<file path="src/rtl/adsr_envelope.sv">
// ADSR amplitude envelope applied to a signed ready/valid sample stream.
// The envelope advances one step per accepted sample; output is registered, latency 1.
module adsr_envelope #(
  parameter int unsigned width_p         = 24,
  parameter int unsigned env_width_p     = 16,
  parameter int unsigned attack_step_p   = 64,
  parameter int unsigned decay_step_p    = 16,
  parameter int unsigned sustain_level_p = 2**(env_width_p-1),
  parameter int unsigned release_step_p  = 32
) (
  input  logic                        clk_i,
  input  logic                        rst_i,
  input  logic                        gate_i,
  input  logic                        valid_i,
  input  logic signed [width_p-1:0]   data_i,
  output logic                        ready_o,
  output logic                        valid_o,
  output logic signed [width_p-1:0]   data_o,
  input  logic                        ready_i,
  output logic [env_width_p-1:0]      env_o,
  output logic                        busy_o
);

  localparam int unsigned prod_w = width_p + env_width_p + 1;
  localparam int unsigned ew1    = env_width_p + 1;

  localparam logic [env_width_p:0]   env_max_w = {1'b0, {env_width_p{1'b1}}};
  localparam logic [env_width_p:0]   attack_w  = ew1'(attack_step_p);
  localparam logic [env_width_p:0]   decay_w   = ew1'(decay_step_p);
  localparam logic [env_width_p:0]   release_w = ew1'(release_step_p);
  localparam logic [env_width_p-1:0] sustain_n = env_width_p'(sustain_level_p);
  localparam logic [env_width_p:0]   sustain_w = {1'b0, sustain_n};
  localparam logic [env_width_p-1:0] decay_n   = env_width_p'(decay_step_p);
  localparam logic [env_width_p-1:0] release_n = env_width_p'(release_step_p);

  typedef enum logic [2:0] {IDLE, ATTACK, DECAY, SUSTAIN, RELEASE} state_t;

  state_t                    state, state_next;
  logic [env_width_p-1:0]    env, env_next;
  logic [env_width_p:0]      env_w, up_w;
  logic                      accept;
  logic signed [prod_w-1:0]  sample_ext, env_ext, prod;
  logic signed [width_p-1:0] scaled;

  assign ready_o = !valid_o || ready_i;
  assign accept  = valid_i && ready_o;
  assign env_o   = env;
  assign busy_o  = (state != IDLE);

  assign env_w = {1'b0, env};
  assign up_w  = env_w + attack_w;

  // Arithmetic shift of the full product floors toward -inf before truncation.
  assign sample_ext = prod_w'(data_i);
  assign env_ext    = prod_w'({1'b0, env});
  assign prod       = sample_ext * env_ext;
  assign scaled     = width_p'(prod >>> env_width_p);

  always_comb begin
    state_next = state;
    env_next   = env;
    if (accept) begin
      case (state)
        IDLE: begin
          env_next = '0;
          if (gate_i) state_next = ATTACK;
        end
        ATTACK: begin
          if (!gate_i) begin
            state_next = RELEASE;
          end else if (up_w >= env_max_w) begin
            env_next   = '1;
            state_next = DECAY;
          end else begin
            env_next = up_w[env_width_p-1:0];
          end
        end
        DECAY: begin
          // Distance-to-floor compare avoids wrapping when the step exceeds env.
          if (!gate_i) begin
            state_next = RELEASE;
          end else if (env_w <= sustain_w || (env_w - sustain_w) <= decay_w) begin
            env_next   = sustain_n;
            state_next = SUSTAIN;
          end else begin
            env_next = env - decay_n;
          end
        end
        SUSTAIN: begin
          if (!gate_i) state_next = RELEASE;
        end
        RELEASE: begin
          if (gate_i) begin
            state_next = ATTACK;
          end else if (env_w <= release_w) begin
            env_next   = '0;
            state_next = IDLE;
          end else begin
            env_next = env - release_n;
          end
        end
        default: begin
          state_next = IDLE;
          env_next   = '0;
        end
      endcase
    end
  end

  always_ff @(posedge clk_i or posedge rst_i) begin
    if (rst_i) begin
      state <= IDLE;
      env   <= '0;
    end else begin
      state <= state_next;
      env   <= env_next;
    end
  end

  always_ff @(posedge clk_i or posedge rst_i) begin
    if (rst_i) begin
      valid_o <= 1'b0;
      data_o  <= '0;
    end else if (accept) begin
      valid_o <= 1'b1;
      data_o  <= scaled;
    end else if (ready_i) begin
      valid_o <= 1'b0;
    end
  end

endmodule

</file>
<file path="config.mk">
export PLATFORM = asap7
export DESIGN_NAME = adsr_envelope
export DESIGN_NICKNAME = d
export VERILOG_FILES = /design/src/rtl/adsr_envelope.sv
export SDC_FILE = /design/constraint.sdc
export NUM_CORES = 1
export LEC_CHECK = 0
export BUFFER_PORTS_ARGS = -buffer_cell BUFx2_ASAP7_75t_R
export CAP_MARGIN = 20
export CORE_MARGIN = 1
export CORE_UTILIZATION = 60
export CORNER = BC
export DETAILED_ROUTE_END_ITERATION = 8
export GPL_TIMING_DRIVEN = 0
export PLACE_DENSITY = 0.79
export SETUP_SLACK_MARGIN = 40.0
export SLEW_MARGIN = 40
export SYNTH_ARGS = -nofsm -noshare
export SYNTH_HDL_FRONTEND = slang
export SYNTH_SLANG_ARGS = --single-unit
</file>
<file path="constraint.sdc">
# times in ps, capacitances in fF
create_clock -name clk_i -period 825 [get_ports clk_i]
set_input_delay 82.5 -clock clk_i [delete_from_list [all_inputs] [get_ports clk_i]]
set_output_delay 82.5 -clock clk_i [all_outputs]
set_load 5 [all_outputs]
</file>
# After elaboration in Yosys (flattened, before gate mapping)
# Cells that the tools add are included.
# op_classes
order_cmp	4
reduce_logical	9
muxes	18
n_eq_ne	12
bitwise_logic	1
multipliers	1
n_addsub	4
# op_table
op	count
$mux W16	6
$pmux W16 S4	1
$mul A24 B17 Y40	1
$mux W3	8
$add A16 B7 Y17 const B	1
$ge A17 B16 Y1 const B	1
$le A17 B5 Y1 const B	1
$sub A16 B16 Y17 const B	1
$le A16 B16 Y1 const B	1
$le A16 B6 Y1 const B	1
$sub A16 B5 Y16 const B	1
$sub A16 B6 Y16 const B	1
$pmux W3 S5	1
$ne A2 B2 Y1 const B	5
$ne A3 B3 Y1 const B	3
$eq A3 B2 Y1 const B	2
$reduce_and A6 Y1	1
$reduce_and A5 Y1	1
$eq A3 B1 Y1 const B	1
$eq A3 B3 Y1 const B	1
$logic_not A3 Y1	1
$reduce_bool A3 Y1	1
$logic_or A1 B1 Y1	2
$mux W1	2
other kinds (4)	4
# totals
input_bits	29
wordCells	53
output_inout_bits	43
register_bits	44

# Longest topological paths before layout
# Gate-level depths: netlist (run 1).
# depth
depth_word	6
ltp_mapped	28
depth_no_buf	27

# Worst setup path before layout (run 1)
# Ideal clock, no wire load.
# synth_timing
kind	input to register
from	input data_i[23]
to	register data_o[21]
path_buffers	2
setup_slack_ps	160.6
arrival_ps	649.4
stages	28
cell_sequence	BUFx2 > BUFx2 > AND2x2 > INVx1 > FAx1 > XNOR2x2 > NAND2x1 > AO21x1 > AO21x1 > AOI21x1 > FAx1 > INVx1 > FAx1 > INVx1 > FAx1 > INVx1 > FAx1 > XOR2x2 > NAND2x1 > OA21x2 > MAJx2 > MAJx2 > INVx1 > AO221x1 > INVx1 > AND3x1 > OAI21x1 > AND4x1
# synth_via
elab_chain_len	1
# synth_rtl
element	line	text
start, declared	15	input logic signed [width_p-1:0] data_i,
$mul A24 B17 Y40	56	assign prod = sample_ext * env_ext;
end signal, assigned	126	data_o <= scaled;
end, declared	18	output logic signed [width_p-1:0] data_o,
# No other way between the ends.
# A chain may end at the register's enable or synchronous reset.

# Worst setup path in the final report (run 1)
# layout_timing
from	register env[2] (netlist: env_o[2])
to	register data_o[9]
# layout_via
elab_chain_len	1
# layout_rtl
element	line	text
start, declared	39	logic [env_width_p-1:0] env, env_next;
start signal, assigned	116	env <= env_next;
$mul A24 B17 Y40	56	
# No other way between the ends.

==> results of run 1 <==
per-stage QoR:
step,setup WS (ps),cells,util,instance area (um^2),hold WS (ps)
after floorplan,161,2145,-,225,43.5
after global placement,103,2353,0.634,234,45.3
after detailed placement,92.1,2353,0.634,234,45.6
after CTS,111,2361,0.636,235,46.1
after global routing,83.3,2361,0.636,235,48.2
final,109,2361,0.636,235,45.7
sequential cells by signal (all words and copies together) (netlist names):
register and count:
data_o 24, env_o 13, state 3, valid_o 1
cell type report:
cell class	count	area, um^2
fillers	1957	134
clock buffers	6	0.685
repair buffers	66	4.81
tie cells	41	1.79
multi-input cells	1299	171
inverters	668	29.3
clock inverters	2	0.160
well taps	142	4.14
flip-flops and latches	41	15.5
plain buffers	96	7.22
layer usage:
metal  part of all wire  wire (um)
M7               0.0012          6
M3                 0.54       2590
M2                 0.29       1390
M5                0.025        122
M6              0.00042          2
M4                 0.14        691
path summary, 6_finish.rpt:
check,slack (ps),endpoint
worst max-delay path,109,data_o[9]$_DFFE_PP0P_
worst min register to register,46,data_o[19]$_DFFE_PP0P_
worst max register to register,109,data_o[9]$_DFFE_PP0P_
min in group asynchronous,66,data_o[21]$_DFFE_PP0P_
max in group asynchronous,730,env_o[15]$_DFFE_PP0P_
worst min-delay path,46,data_o[19]$_DFFE_PP0P_
cells in the mapped netlist, types with 3 or more instances:
library cell  number
DFFASRHQNx1       41
FAx1             331
AOI221x1           6
OA31x2             4
AND3x1            57
XNOR2x2           78
OAI21x1           19
BUFx2             91
NAND2x1           82
OAI22x1            6
AO21x1            55
XOR2x2            43
AND4x1            11
AO21x2             3
AND2x2           287
OA211x2           34
OR4x1              9
INVx2              4
AO221x1            8
OR3x1             42
AOI21x1           13
AND5x1             3
INVx1            664
MAJx2             53
NOR2x1            26
OR2x2             42
XNOR2x1            3
OA21x2            60
OA22x2             5
cells by family (layout without fill, tap and decap cells):
logic type,Yosys count,count (layout),share of synthesized area
AO/OA/AOI/OAI,226,226,0.117
XOR/XNOR,126,126,0.0910
adder cells (fa/ha/maj),384,384,0.334
buffers and inverters,764,838,0.164
flip-flops,41,41,0.0697
other,1,41,0.000196
AND/OR/NAND/NOR,563,563,0.224
worst max-delay path, stage by stage (launching register included):
cell and delay [ps]:
DFFASRHQNx1 41, BUFx3 22, INVx2 19, BUFx2 31, BUFx2 34, AND2x2 31
FAx1 35, INVx1 16, FAx1 34, INVx1 15, FAx1 30, INVx1 14
FAx1 30, INVx1 15, FAx1 33, INVx1 15, FAx1 59, XOR2x2 38
NAND2x1 8, OR3x1 23, OR3x1 21, OA211x2 33, AO21x2 25, OA21x2 26
OR4x1 26, OA211x2 27
==> metrics.md, run 1 <==
| Metric | Value |
|---|---|
| Vias | 16500 |
| Root Driver | BUFx4 |
| Row Count | 71 |
| Reg-to-Reg Start | env_o[2]$_DFFE_PP0P_ |
| Max Freq | 1400 MHz |
| IO Count | 72 |
| Fin crit share | 0.868 |
| Diodes inserted | 0 |
| Routability cong. | 0.638 |
| Die Height | 21.3 um |
| Global-route wire length before repair | 7.87 mm |
| I/O Buffers | 66 |
| Total track usage | 0.133 |
| Number of global-route vias before repair | 16100 |
| TritonCTS buffer count | 5 |
| Most common cell after layout, fill and taps aside | INVx1 |
| # hold bufs at CTS | 0 |
| Status | complete, no violations |
| Type of the worst setup path | flop to flop |
| Clock Pin Slew Worst Setup and Hold Paths | 22 ps |
| Synth warnings | 1 |
| Largest net degree at the start of global routing | 42 |
| Post-Syn Area | 223 um^2 |
| Worst Tran Pin Value | 142 ps |
| WL/cell | 2.04 um |
| Min-delay src | data_o[19]$_DFFE_PP0P_ |
| Setup tns final | 0 ps |
| Worst Setup End Kind | flop |
| Critical Path RT | 866 ps |
| Max Cap Viol | 0 |
| Post-CTS Resized | 0 |
| Synth Register Bits | 41 |
| Hold Vio Cnt, Final | 0 |
| CTS tree | built |
| Minimum clock period | 716 ps |
| Slew Viols, Final | 0 |
| Type of the worst min-delay path | flop to flop |
| Layout cell share with drive strength beyond 1 | 0.357 |
| CP arrival | 757 ps |
| Post-synth ARST share | 1.00 |
| Top_reg_cell synth | DFFASRHQNx1 |
| Crit. Startpoint | env_o[2]$_DFFE_PP0P_ |
| Cells after synthesis | 2105 |
| Relative slew margins | 0.556 |
| Max clock buf depth | 2 |
| Worst Reg2Reg Path Length in Cells | 25 |
| CP Launch Type | flop |
| Final wirelength | 4.81 mm |
| Worst-Skew Late Latency | 46 ps |
| Total gr overflow | 0 |
| Post CTS Setup Buffer Count | 0 |
| Chip width | 21.3 um |
| Via density | 7.00 |
| Initial Util | 0.605 |
| Setup-failing EPs final | 0 |
| RSZ-0062 raised after global routing | no |
| Synth top area cells | FAx1 (30%), INVx1 (13%), AND2x2 (11%), DFFASRHQNx1 (7.0%), XNOR2x2 (5.6%) |
| Layout area overhead | 5.19% |
| DRT Pass-1 Iters | 4 |
| GR Util M2 | 0.283 |
| M3 GRT Util | 0.295 |
| Synth top area share | 0.303 |
| Sequential area share after synthesis | 0.0697 |
| Distinct cells, synth | 46 |
| HPWL Detailed | 4.21 mm |
| Synthesized area per cell | 0.106 um^2 |
| CTS Sinks | 41 |
| Global Route M4 Usage | 0.0430 |
| Remaining antenna violation count | 0 |
| Area leader, netlist | FAx1 |
| Most frequent cells in the layout | INVx1 (663), FAx1 (331), AND2x2 (287) |
| Worst clock skew | 3.53 ps |
| Gr busiest metal | M3 |
| Final-stage net count | 2578 |
| DRC viols | 0 |
| H-tree levels | 2 |
| Core ar. | 369 um^2 |
| Hold Path Cell Cnt | 1 |
| Largest fanout on the critical path | 13 |
| Drt initial violations | 459 |
| Die area | 453 um^2 |
Power of run 1 is left out: the tool's default activity adds up to more than one toggle a clock period on the data nets, which glitch-free logic cannot reach.
==> run 2, diff against run 1 <==
- CELL_PAD_IN_SITES_DETAIL_PLACEMENT: unset -> 1
- CELL_PAD_IN_SITES_GLOBAL_PLACEMENT: unset -> 1
- CORE_UTILIZATION: 60 -> 50
- PLACE_DENSITY: 0.79 -> 0.84
- clock period: 825 -> 690 ps (I/O delays scaled with it)
==> run 2 against run 1 <==
Effect of this change:
- final area is 3.9% higher
- via count is 2.1% higher
- clock skew is 0.19 ps higher
- hold slack better by 0.39 ps
- non-clock buffer count is 75 higher
- critical endpoint is now data_o[21]$_DFFE_PP0P_
- largest cell class unchanged
==> metrics.md, run 2 (same netlist as run 1, synthesis figures left out) <==
| Metric | Value |
|---|---|
| Final-stage net count | 2653 (+2.9%) |
| Minimum clock period | 637 ps |
| Critical Path RT | 725 ps (-141 ps) |
| CP Launch Type | input pin |
| Setup-failing EPs final | 0 (unchanged) |
| DRT Pass-1 Iters | 4 (unchanged) |
| Hold Vio Cnt, Final | 0 (unchanged) |
| Slew Viols, Final | 0 (unchanged) |
| CP arrival | 672 ps (-86 ps) |
| Die Height | 23.1 um (+8.6%) |
| IO Count | 72 (unchanged) |
| Via density | 6.90 (-1.5%) |
| R2R Path End | data_o[21]$_DFFE_PP0P_ |
| WHS | 46.1 ps (+0.387 ps) |
| Post-Layout Inst Area | 244 um^2 (+3.9%) |
| Relative slew margins | 0.527 (-0.0299) |
| Layout cell share with drive strength beyond 1 | 0.383 (+0.0258) |
| Register Area | 15.5 um^2 (unchanged) |
| DRT M2 WL | 1.81 mm (+30%) |
| Max clock buf depth | 2 (unchanged) |
| DRC viols | 0 (unchanged) |
| Die area | 534 um^2 (+18%) |
| CTS tree | built |
| H-tree levels | 2 (unchanged) |
| Buffers & Inverters on Critical Path | 10 (+1) |
| Initial Util | 0.509 (-0.0958) |
| Max Cap Viol | 0 (unchanged) |
| Total track usage | 0.129 (-0.00411) |
| M4 WL | 592 um (-14%) |
| Critical Path Most Common Cell | INVx1 |
| Layout area overhead | 9.28% |
| Reg-to-Reg Start | env_o[12]$_DFFE_PP0P_ |
| Worst Tran Pin Value | 152 ps (+9.55 ps) |
| Fillers | 3471 (+77%) |
| Fin crit share | 0.923 |
| Largest register by flop count | data_o |
| Largest fanout on the critical path | 10 (-3) |
| Worst path slowest cell | FAx1 |
| Worst Setup End Kind | flop |
| Chip width | 23.1 um (+8.6%) |
| Most common cell after layout, fill and taps aside | INVx1 |
| Worst Reg2Reg Path Length in Cells | 23 (-8.0%) |
| Hold endpoint | data_o[19]$_DFFE_PP0P_ |
| Status | complete, no violations |
| CTS Sinks | 41 (unchanged) |
| Worst-Skew Late Latency | 47 ps (about the same) |
| Root Driver | BUFx4 |
| Clock Pin Slew Worst Setup and Hold Paths | 22 ps (about the same) |
| Total gr overflow | 0 (unchanged) |
| I/O Buffers | 66 (unchanged) |
| Final wirelength | 5.72 mm (+19%) |
| Max Freq | 1570 MHz |
| Number of global-route vias before repair | 17000 (+5.3%) |
| FF-to-FF setup slack | 55 ps (-54 ps) |
| WL/cell | 2.34 um (+15%) |
| Worst clock skew | 3.73 ps (+0.192 ps) |
| Remaining antenna violation count | 0 (unchanged) |
| Diodes inserted | 0 (unchanged) |
| Drt initial violations | 373 (-19%) |
| Row Count | 77 (+8.5%) |
| Hold Path Cell Cnt | 1 (unchanged) |
| Slowest Stage Delay on Critical Path | 46 ps (-14 ps) |
| Multi-input logic area | 171 um^2 (+0.18%) |
| Number of flip-flops in the largest register | 24 (unchanged) |
| Most frequent cells in the layout | INVx1 (653), FAx1 (331), AND2x2 (282) |
| Placed Instance Area | 234 um^2 (+0.16%) |
| Type of the worst min-delay path | flop to flop |
| Core ar. | 438 um^2 (+19%) |
| HPWL Detailed | 4.79 mm (+14%) |
| TritonCTS buffer count | 5 (unchanged) |
| Global-route wire length before repair | 8.83 mm (+12%) |
| Routability cong. | 0.612 (-4.1%) |
| Type of the worst setup path | input pin to flop |
| Largest net degree at the start of global routing | 42 (unchanged) |
| Final cell count without fillers | 2448 (+3.7%) |
| Min-delay src | data_o[19]$_DFFE_PP0P_ |
| RSZ-0062 raised after global routing | yes |
| Placed cells | 2365 (+0.51%) |
| Vias | 16900 (+2.1%) |
| DR WL M3 | 3.18 mm (+23%) |
| Crit path max-delay family | adder cells |
-- run 2: cell count changes in the layout (fill, tap and decap cells not counted), moves of 2 or more --
cell,delta
AND2x2,-5
AND2x4,+5
BUFx12f,+4
BUFx2,-19
BUFx3,+79
BUFx6f,+12
INVx1,-10
INVx2,+6
INVx3,+2
-- run 2: repair_timing --
| action | CTS | global route |
|---|---|---|
| cloned | 0 | 1 |
| setup buffers | 29 | 45 |
| hold buffers | 0 | 0 |
| resized for setup | 20 | 47 |
| pin swaps | 20 | 40 |
| endpoints found under the setup margin | 24 | 21 |
-- run 2: how the worst max path moves through the flow --
stage / from / endpoint / slack [ps] / cells past startpoint
4_1_cts: env_o[2]$_DFFE_PP0P_ / data_o[9]$_DFFE_PP0P_ / 39 / 26
3_3_place_gp: data_i[23] / data_o[21]$_DFFE_PP0P_ / -16 / 26
5_1_grt: env_o[2]$_DFFE_PP0P_ / data_o[6]$_DFFE_PP0P_ / 32 / 26
6_report: data_i[23] / data_o[21]$_DFFE_PP0P_ / 53 / 30
2_1_floorplan: data_i[23] / data_o[21]$_DFFE_PP0P_ / 40 / 28
3_5_place_dp: data_i[23] / data_o[21]$_DFFE_PP0P_ / -32 / 26
-- run 2: layout make-up --
type / count / area share
multi-input cells: 1299 / 0.703
inverters: 668 / 0.121
flip-flops and latches: 41 / 0.0638
repair buffers: 141 / 0.0478
plain buffers: 96 / 0.0352
well taps: 154 / 0.0184
tie cells: 41 / 0.00736
clock buffers: 6 / 0.00281
clock inverters: 2 / 0.000658
-- run 2: through the flow --
step / setup slack, ps / utilization / setup TNS [ps]
2_1_floorplan: 40.2 / - / 0
3_3_place_gp: -16.3 / 0.534 / -70.4
3_5_place_dp: -31.7 / 0.535 / -206
4_1_cts: 39.2 / 0.543 / 0
5_1_grt: 32.2 / 0.556 / 0
6_report: 53.4 / 0.556 / 0
-- run 2: worst reg2reg max path, delay by kind of cell, from the launching register on --
kind | cells | stage delay (ps)
buf+inv | 9 | 164
fa+ha+maj | 7 | 259
simple gates | 3 | 60
compound gates | 4 | 93
flops | 1 | 48
-- run 2: per-layer routing --
layer  GRT usage  share of wire  up-vias
M5        0.0169          0.023        0
M6             0              0        0
M1             -              -     5747
M7             0              0        -
M2         0.281           0.32     9932
M3         0.295           0.56     1097
M4        0.0261           0.10      114
Power of run 2 is left out for the same reason.
==> run 3, diff against run 2 <==
- CORE_UTILIZATION: 50 -> 53
- PLACE_DENSITY: 0.84 -> 0.88
- clock period: 690 -> 740 ps (I/O delays scaled with it)
==> run 3 against run 2 <==
Effect of this change:
- cell count is 2.3% lower
- register-to-register slack improved by 2 ps
- core utilization increased by 1.6 points
- critical path depth down 6
- hold slack better by 0.34 ps
- sequential cell count is the same
- global-route usage up 0.96 points
- clock skew is 1.8 ps higher
- non-clock buffer count decreased by 51
- wire length rose by 0.28%
- sequential share of layout area rose by 0.17 points
- worst setup slack gained 3.3 ps
- critical path type is now flop to flop
- largest cell class unchanged
==> metrics.md, run 3 (same netlist as run 1, synthesis figures left out) <==
| Metric | Value |
|---|---|
| Status | complete, no violations |
| Setup-failing EPs final | 0 (unchanged) |
| Routability cong. | 0.619 (+1.1%) |
| Largest register by flop count | data_o |
| FF-to-FF setup slack | 57 ps (+2 ps) |
| Most common cell after layout, fill and taps aside | INVx1 |
| Root Driver | BUFx4 |
| Number of flip-flops in the largest register | 24 (unchanged) |
| Final cell count without fillers | 2392 (-2.3%) |
| Type of the worst min-delay path | flop to flop |
| Core ar. | 414 um^2 (-5.3%) |
| Remaining antenna violation count | 0 (unchanged) |
| Worst Tran Pin Value | 156 ps (+4.30 ps) |
| Global-route wire length before repair | 8.96 mm (+1.5%) |
| Clock Pin Slew Worst Setup and Hold Paths | 23 ps (about the same) |
| IO Count | 72 (unchanged) |
| Row Count | 75 (-2.6%) |
| Total track usage | 0.138 (+0.00962) |
| Post-Layout Inst Area | 237 um^2 (-2.7%) |
| Minimum clock period | 683 ps |
| Hold Vio Cnt, Final | 0 (unchanged) |
| Relative slew margins | 0.513 (-0.0134) |
| Layout cell share with drive strength beyond 1 | 0.365 (-0.0174) |
| Chip width | 22.5 um (-2.6%) |
| WHS | 46.4 ps (+0.341 ps) |
| Die area | 507 um^2 (-5.2%) |
| Worst-Skew Late Latency | 48 ps (about the same) |
| Drt initial violations | 428 (+15%) |
| Final wirelength | 5.74 mm (+0.28%) |
| Worst Setup End Kind | flop |
| I/O Buffers | 66 (unchanged) |
| Vias | 16700 (-0.97%) |
| Most frequent cells in the layout | INVx1 (659), FAx1 (331), AND2x2 (285) |
| Type of the worst setup path | flop to flop |
| DR WL M3 | 3.23 mm (+1.4%) |
| Number of global-route vias before repair | 17300 (+1.8%) |
| Diodes inserted | 0 (unchanged) |
| Final-stage net count | 2602 (-1.9%) |
| Max clock buf depth | 2 (unchanged) |
| CP arrival | 718 ps (+46 ps) |
| Via density | 6.99 (+1.3%) |
| CP Launch Type | flop |
| Total gr overflow | 0 (unchanged) |
| M4 WL | 617 um (+4.2%) |
| Worst clock skew | 5.52 ps (+1.79 ps) |
| TritonCTS buffer count | 5 (unchanged) |
| Setup tns final | 0 ps (unchanged) |
| Layout area overhead | 6.38% |
| Fillers | 3382 (-2.6%) |
| Placed cells | 2361 (-0.17%) |
| RSZ-0062 raised after global routing | yes |
| CTS tree | built |
| Fin crit share | 0.923 |
| HPWL Detailed | 4.92 mm (+2.8%) |
| DRT Pass-1 Iters | 4 (unchanged) |
| DRC viols | 0 (unchanged) |
| Max Cap Viol | 0 (unchanged) |
| Largest net degree at the start of global routing | 42 (unchanged) |
| Critical Path RT | 774 ps (+49 ps) |
| Die Height | 22.5 um (-2.6%) |
| Max Freq | 1460 MHz |
| WL/cell | 2.40 um (+2.6%) |
| H-tree levels | 2 (unchanged) |
| CTS Sinks | 41 (unchanged) |
| DRT M2 WL | 1.73 mm (-4.6%) |
| # hold bufs at CTS | 0 (unchanged) |
| Slew Viols, Final | 0 (unchanged) |
| Initial Util | 0.538 (+0.0288) |
| Multi-input logic area | 171 um^2 (-0.11%) |
| Largest fanout on the critical path | 10 (unchanged) |
| Register Area | 15.5 um^2 (unchanged) |
| Placed Instance Area | 234 um^2 (about the same) |
run 3: cell count changes in the layout (fill, tap and decap cells not counted), moves of 2 or more:
cell,change
AND2x4,-3
BUFx4f,+2
INVx2,-4
BUFx6f,-11
AND2x2,+3
BUFx2,+14
INVx1,+6
INVx4,-2
BUFx12f,-4
BUFx3,-52
run 3: path summary, 6_finish.rpt:
check,start,endpoint,depth (start not counted)
min in group asynchronous,rst_i,data_o[20]$_DFFE_PP0P_,2
max in group asynchronous,rst_i,env_o[2]$_DFFE_PP0P_,2
min,data_o[23]$_DFFE_PP0P_,data_o[23]$_DFFE_PP0P_,1
max reg2reg,env_o[12]$_DFFE_PP0P_,data_o[15]$_DFFE_PP0P_,24
max,env_o[12]$_DFFE_PP0P_,data_o[15]$_DFFE_PP0P_,24
min reg2reg,data_o[23]$_DFFE_PP0P_,data_o[23]$_DFFE_PP0P_,1
run 3: what timing repair did:
item,in CTS,in global routing
resized for setup,1,15
pin swaps,4,14
setup buffers,7,17
endpoints found under the setup margin,17,21
run 3: area by class of cell:
cell class / instances / share of cell area
multi-input cells: 1299 / 0.721
inverters: 668 / 0.124
flip-flops and latches: 41 / 0.0655
plain buffers: 96 / 0.0311
repair buffers: 90 / 0.0291
well taps: 150 / 0.0184
tie cells: 41 / 0.00756
clock buffers: 6 / 0.00313
clock inverters: 1 / 0.000307
run 3: per-stage QoR:
step | setup slack [ps] | utilization
2_1_floorplan | 84.1 | -
5_1_grt | 37.5 | 0.572
6_report | 56.7 | 0.572
3_5_place_dp | 14.1 | 0.564
4_1_cts | 38.8 | 0.568
3_3_place_gp | 25.8 | 0.564
run 3: per-layer routing:
layer | GRT usage | part of all wire
M2 | 0.290 | 0.30
M3 | 0.318 | 0.56
M4 | 0.0303 | 0.11
M5 | 0.0266 | 0.027
M6 | 0.000123 | 0
M7 | 0.00155 | 0.0014
run 3: critical path: stages, from the launching register on:
cell and delay (ps):
DFFASRHQNx1 52, BUFx2 31, INVx2 18, BUFx2 26, AND2x2 20, FAx1 36, INVx1 16, FAx1 37
INVx1 17, FAx1 31, INVx1 14, FAx1 36, INVx1 17, FAx1 33, INVx1 15, FAx1 57
XOR2x2 41, AND2x2 19, INVx1 13, OR3x1 27, OR3x1 23, AO211x2 17, AND3x1 23, XNOR2x2 25
OA21x2 15
Power of run 3 is left out for the same reason.
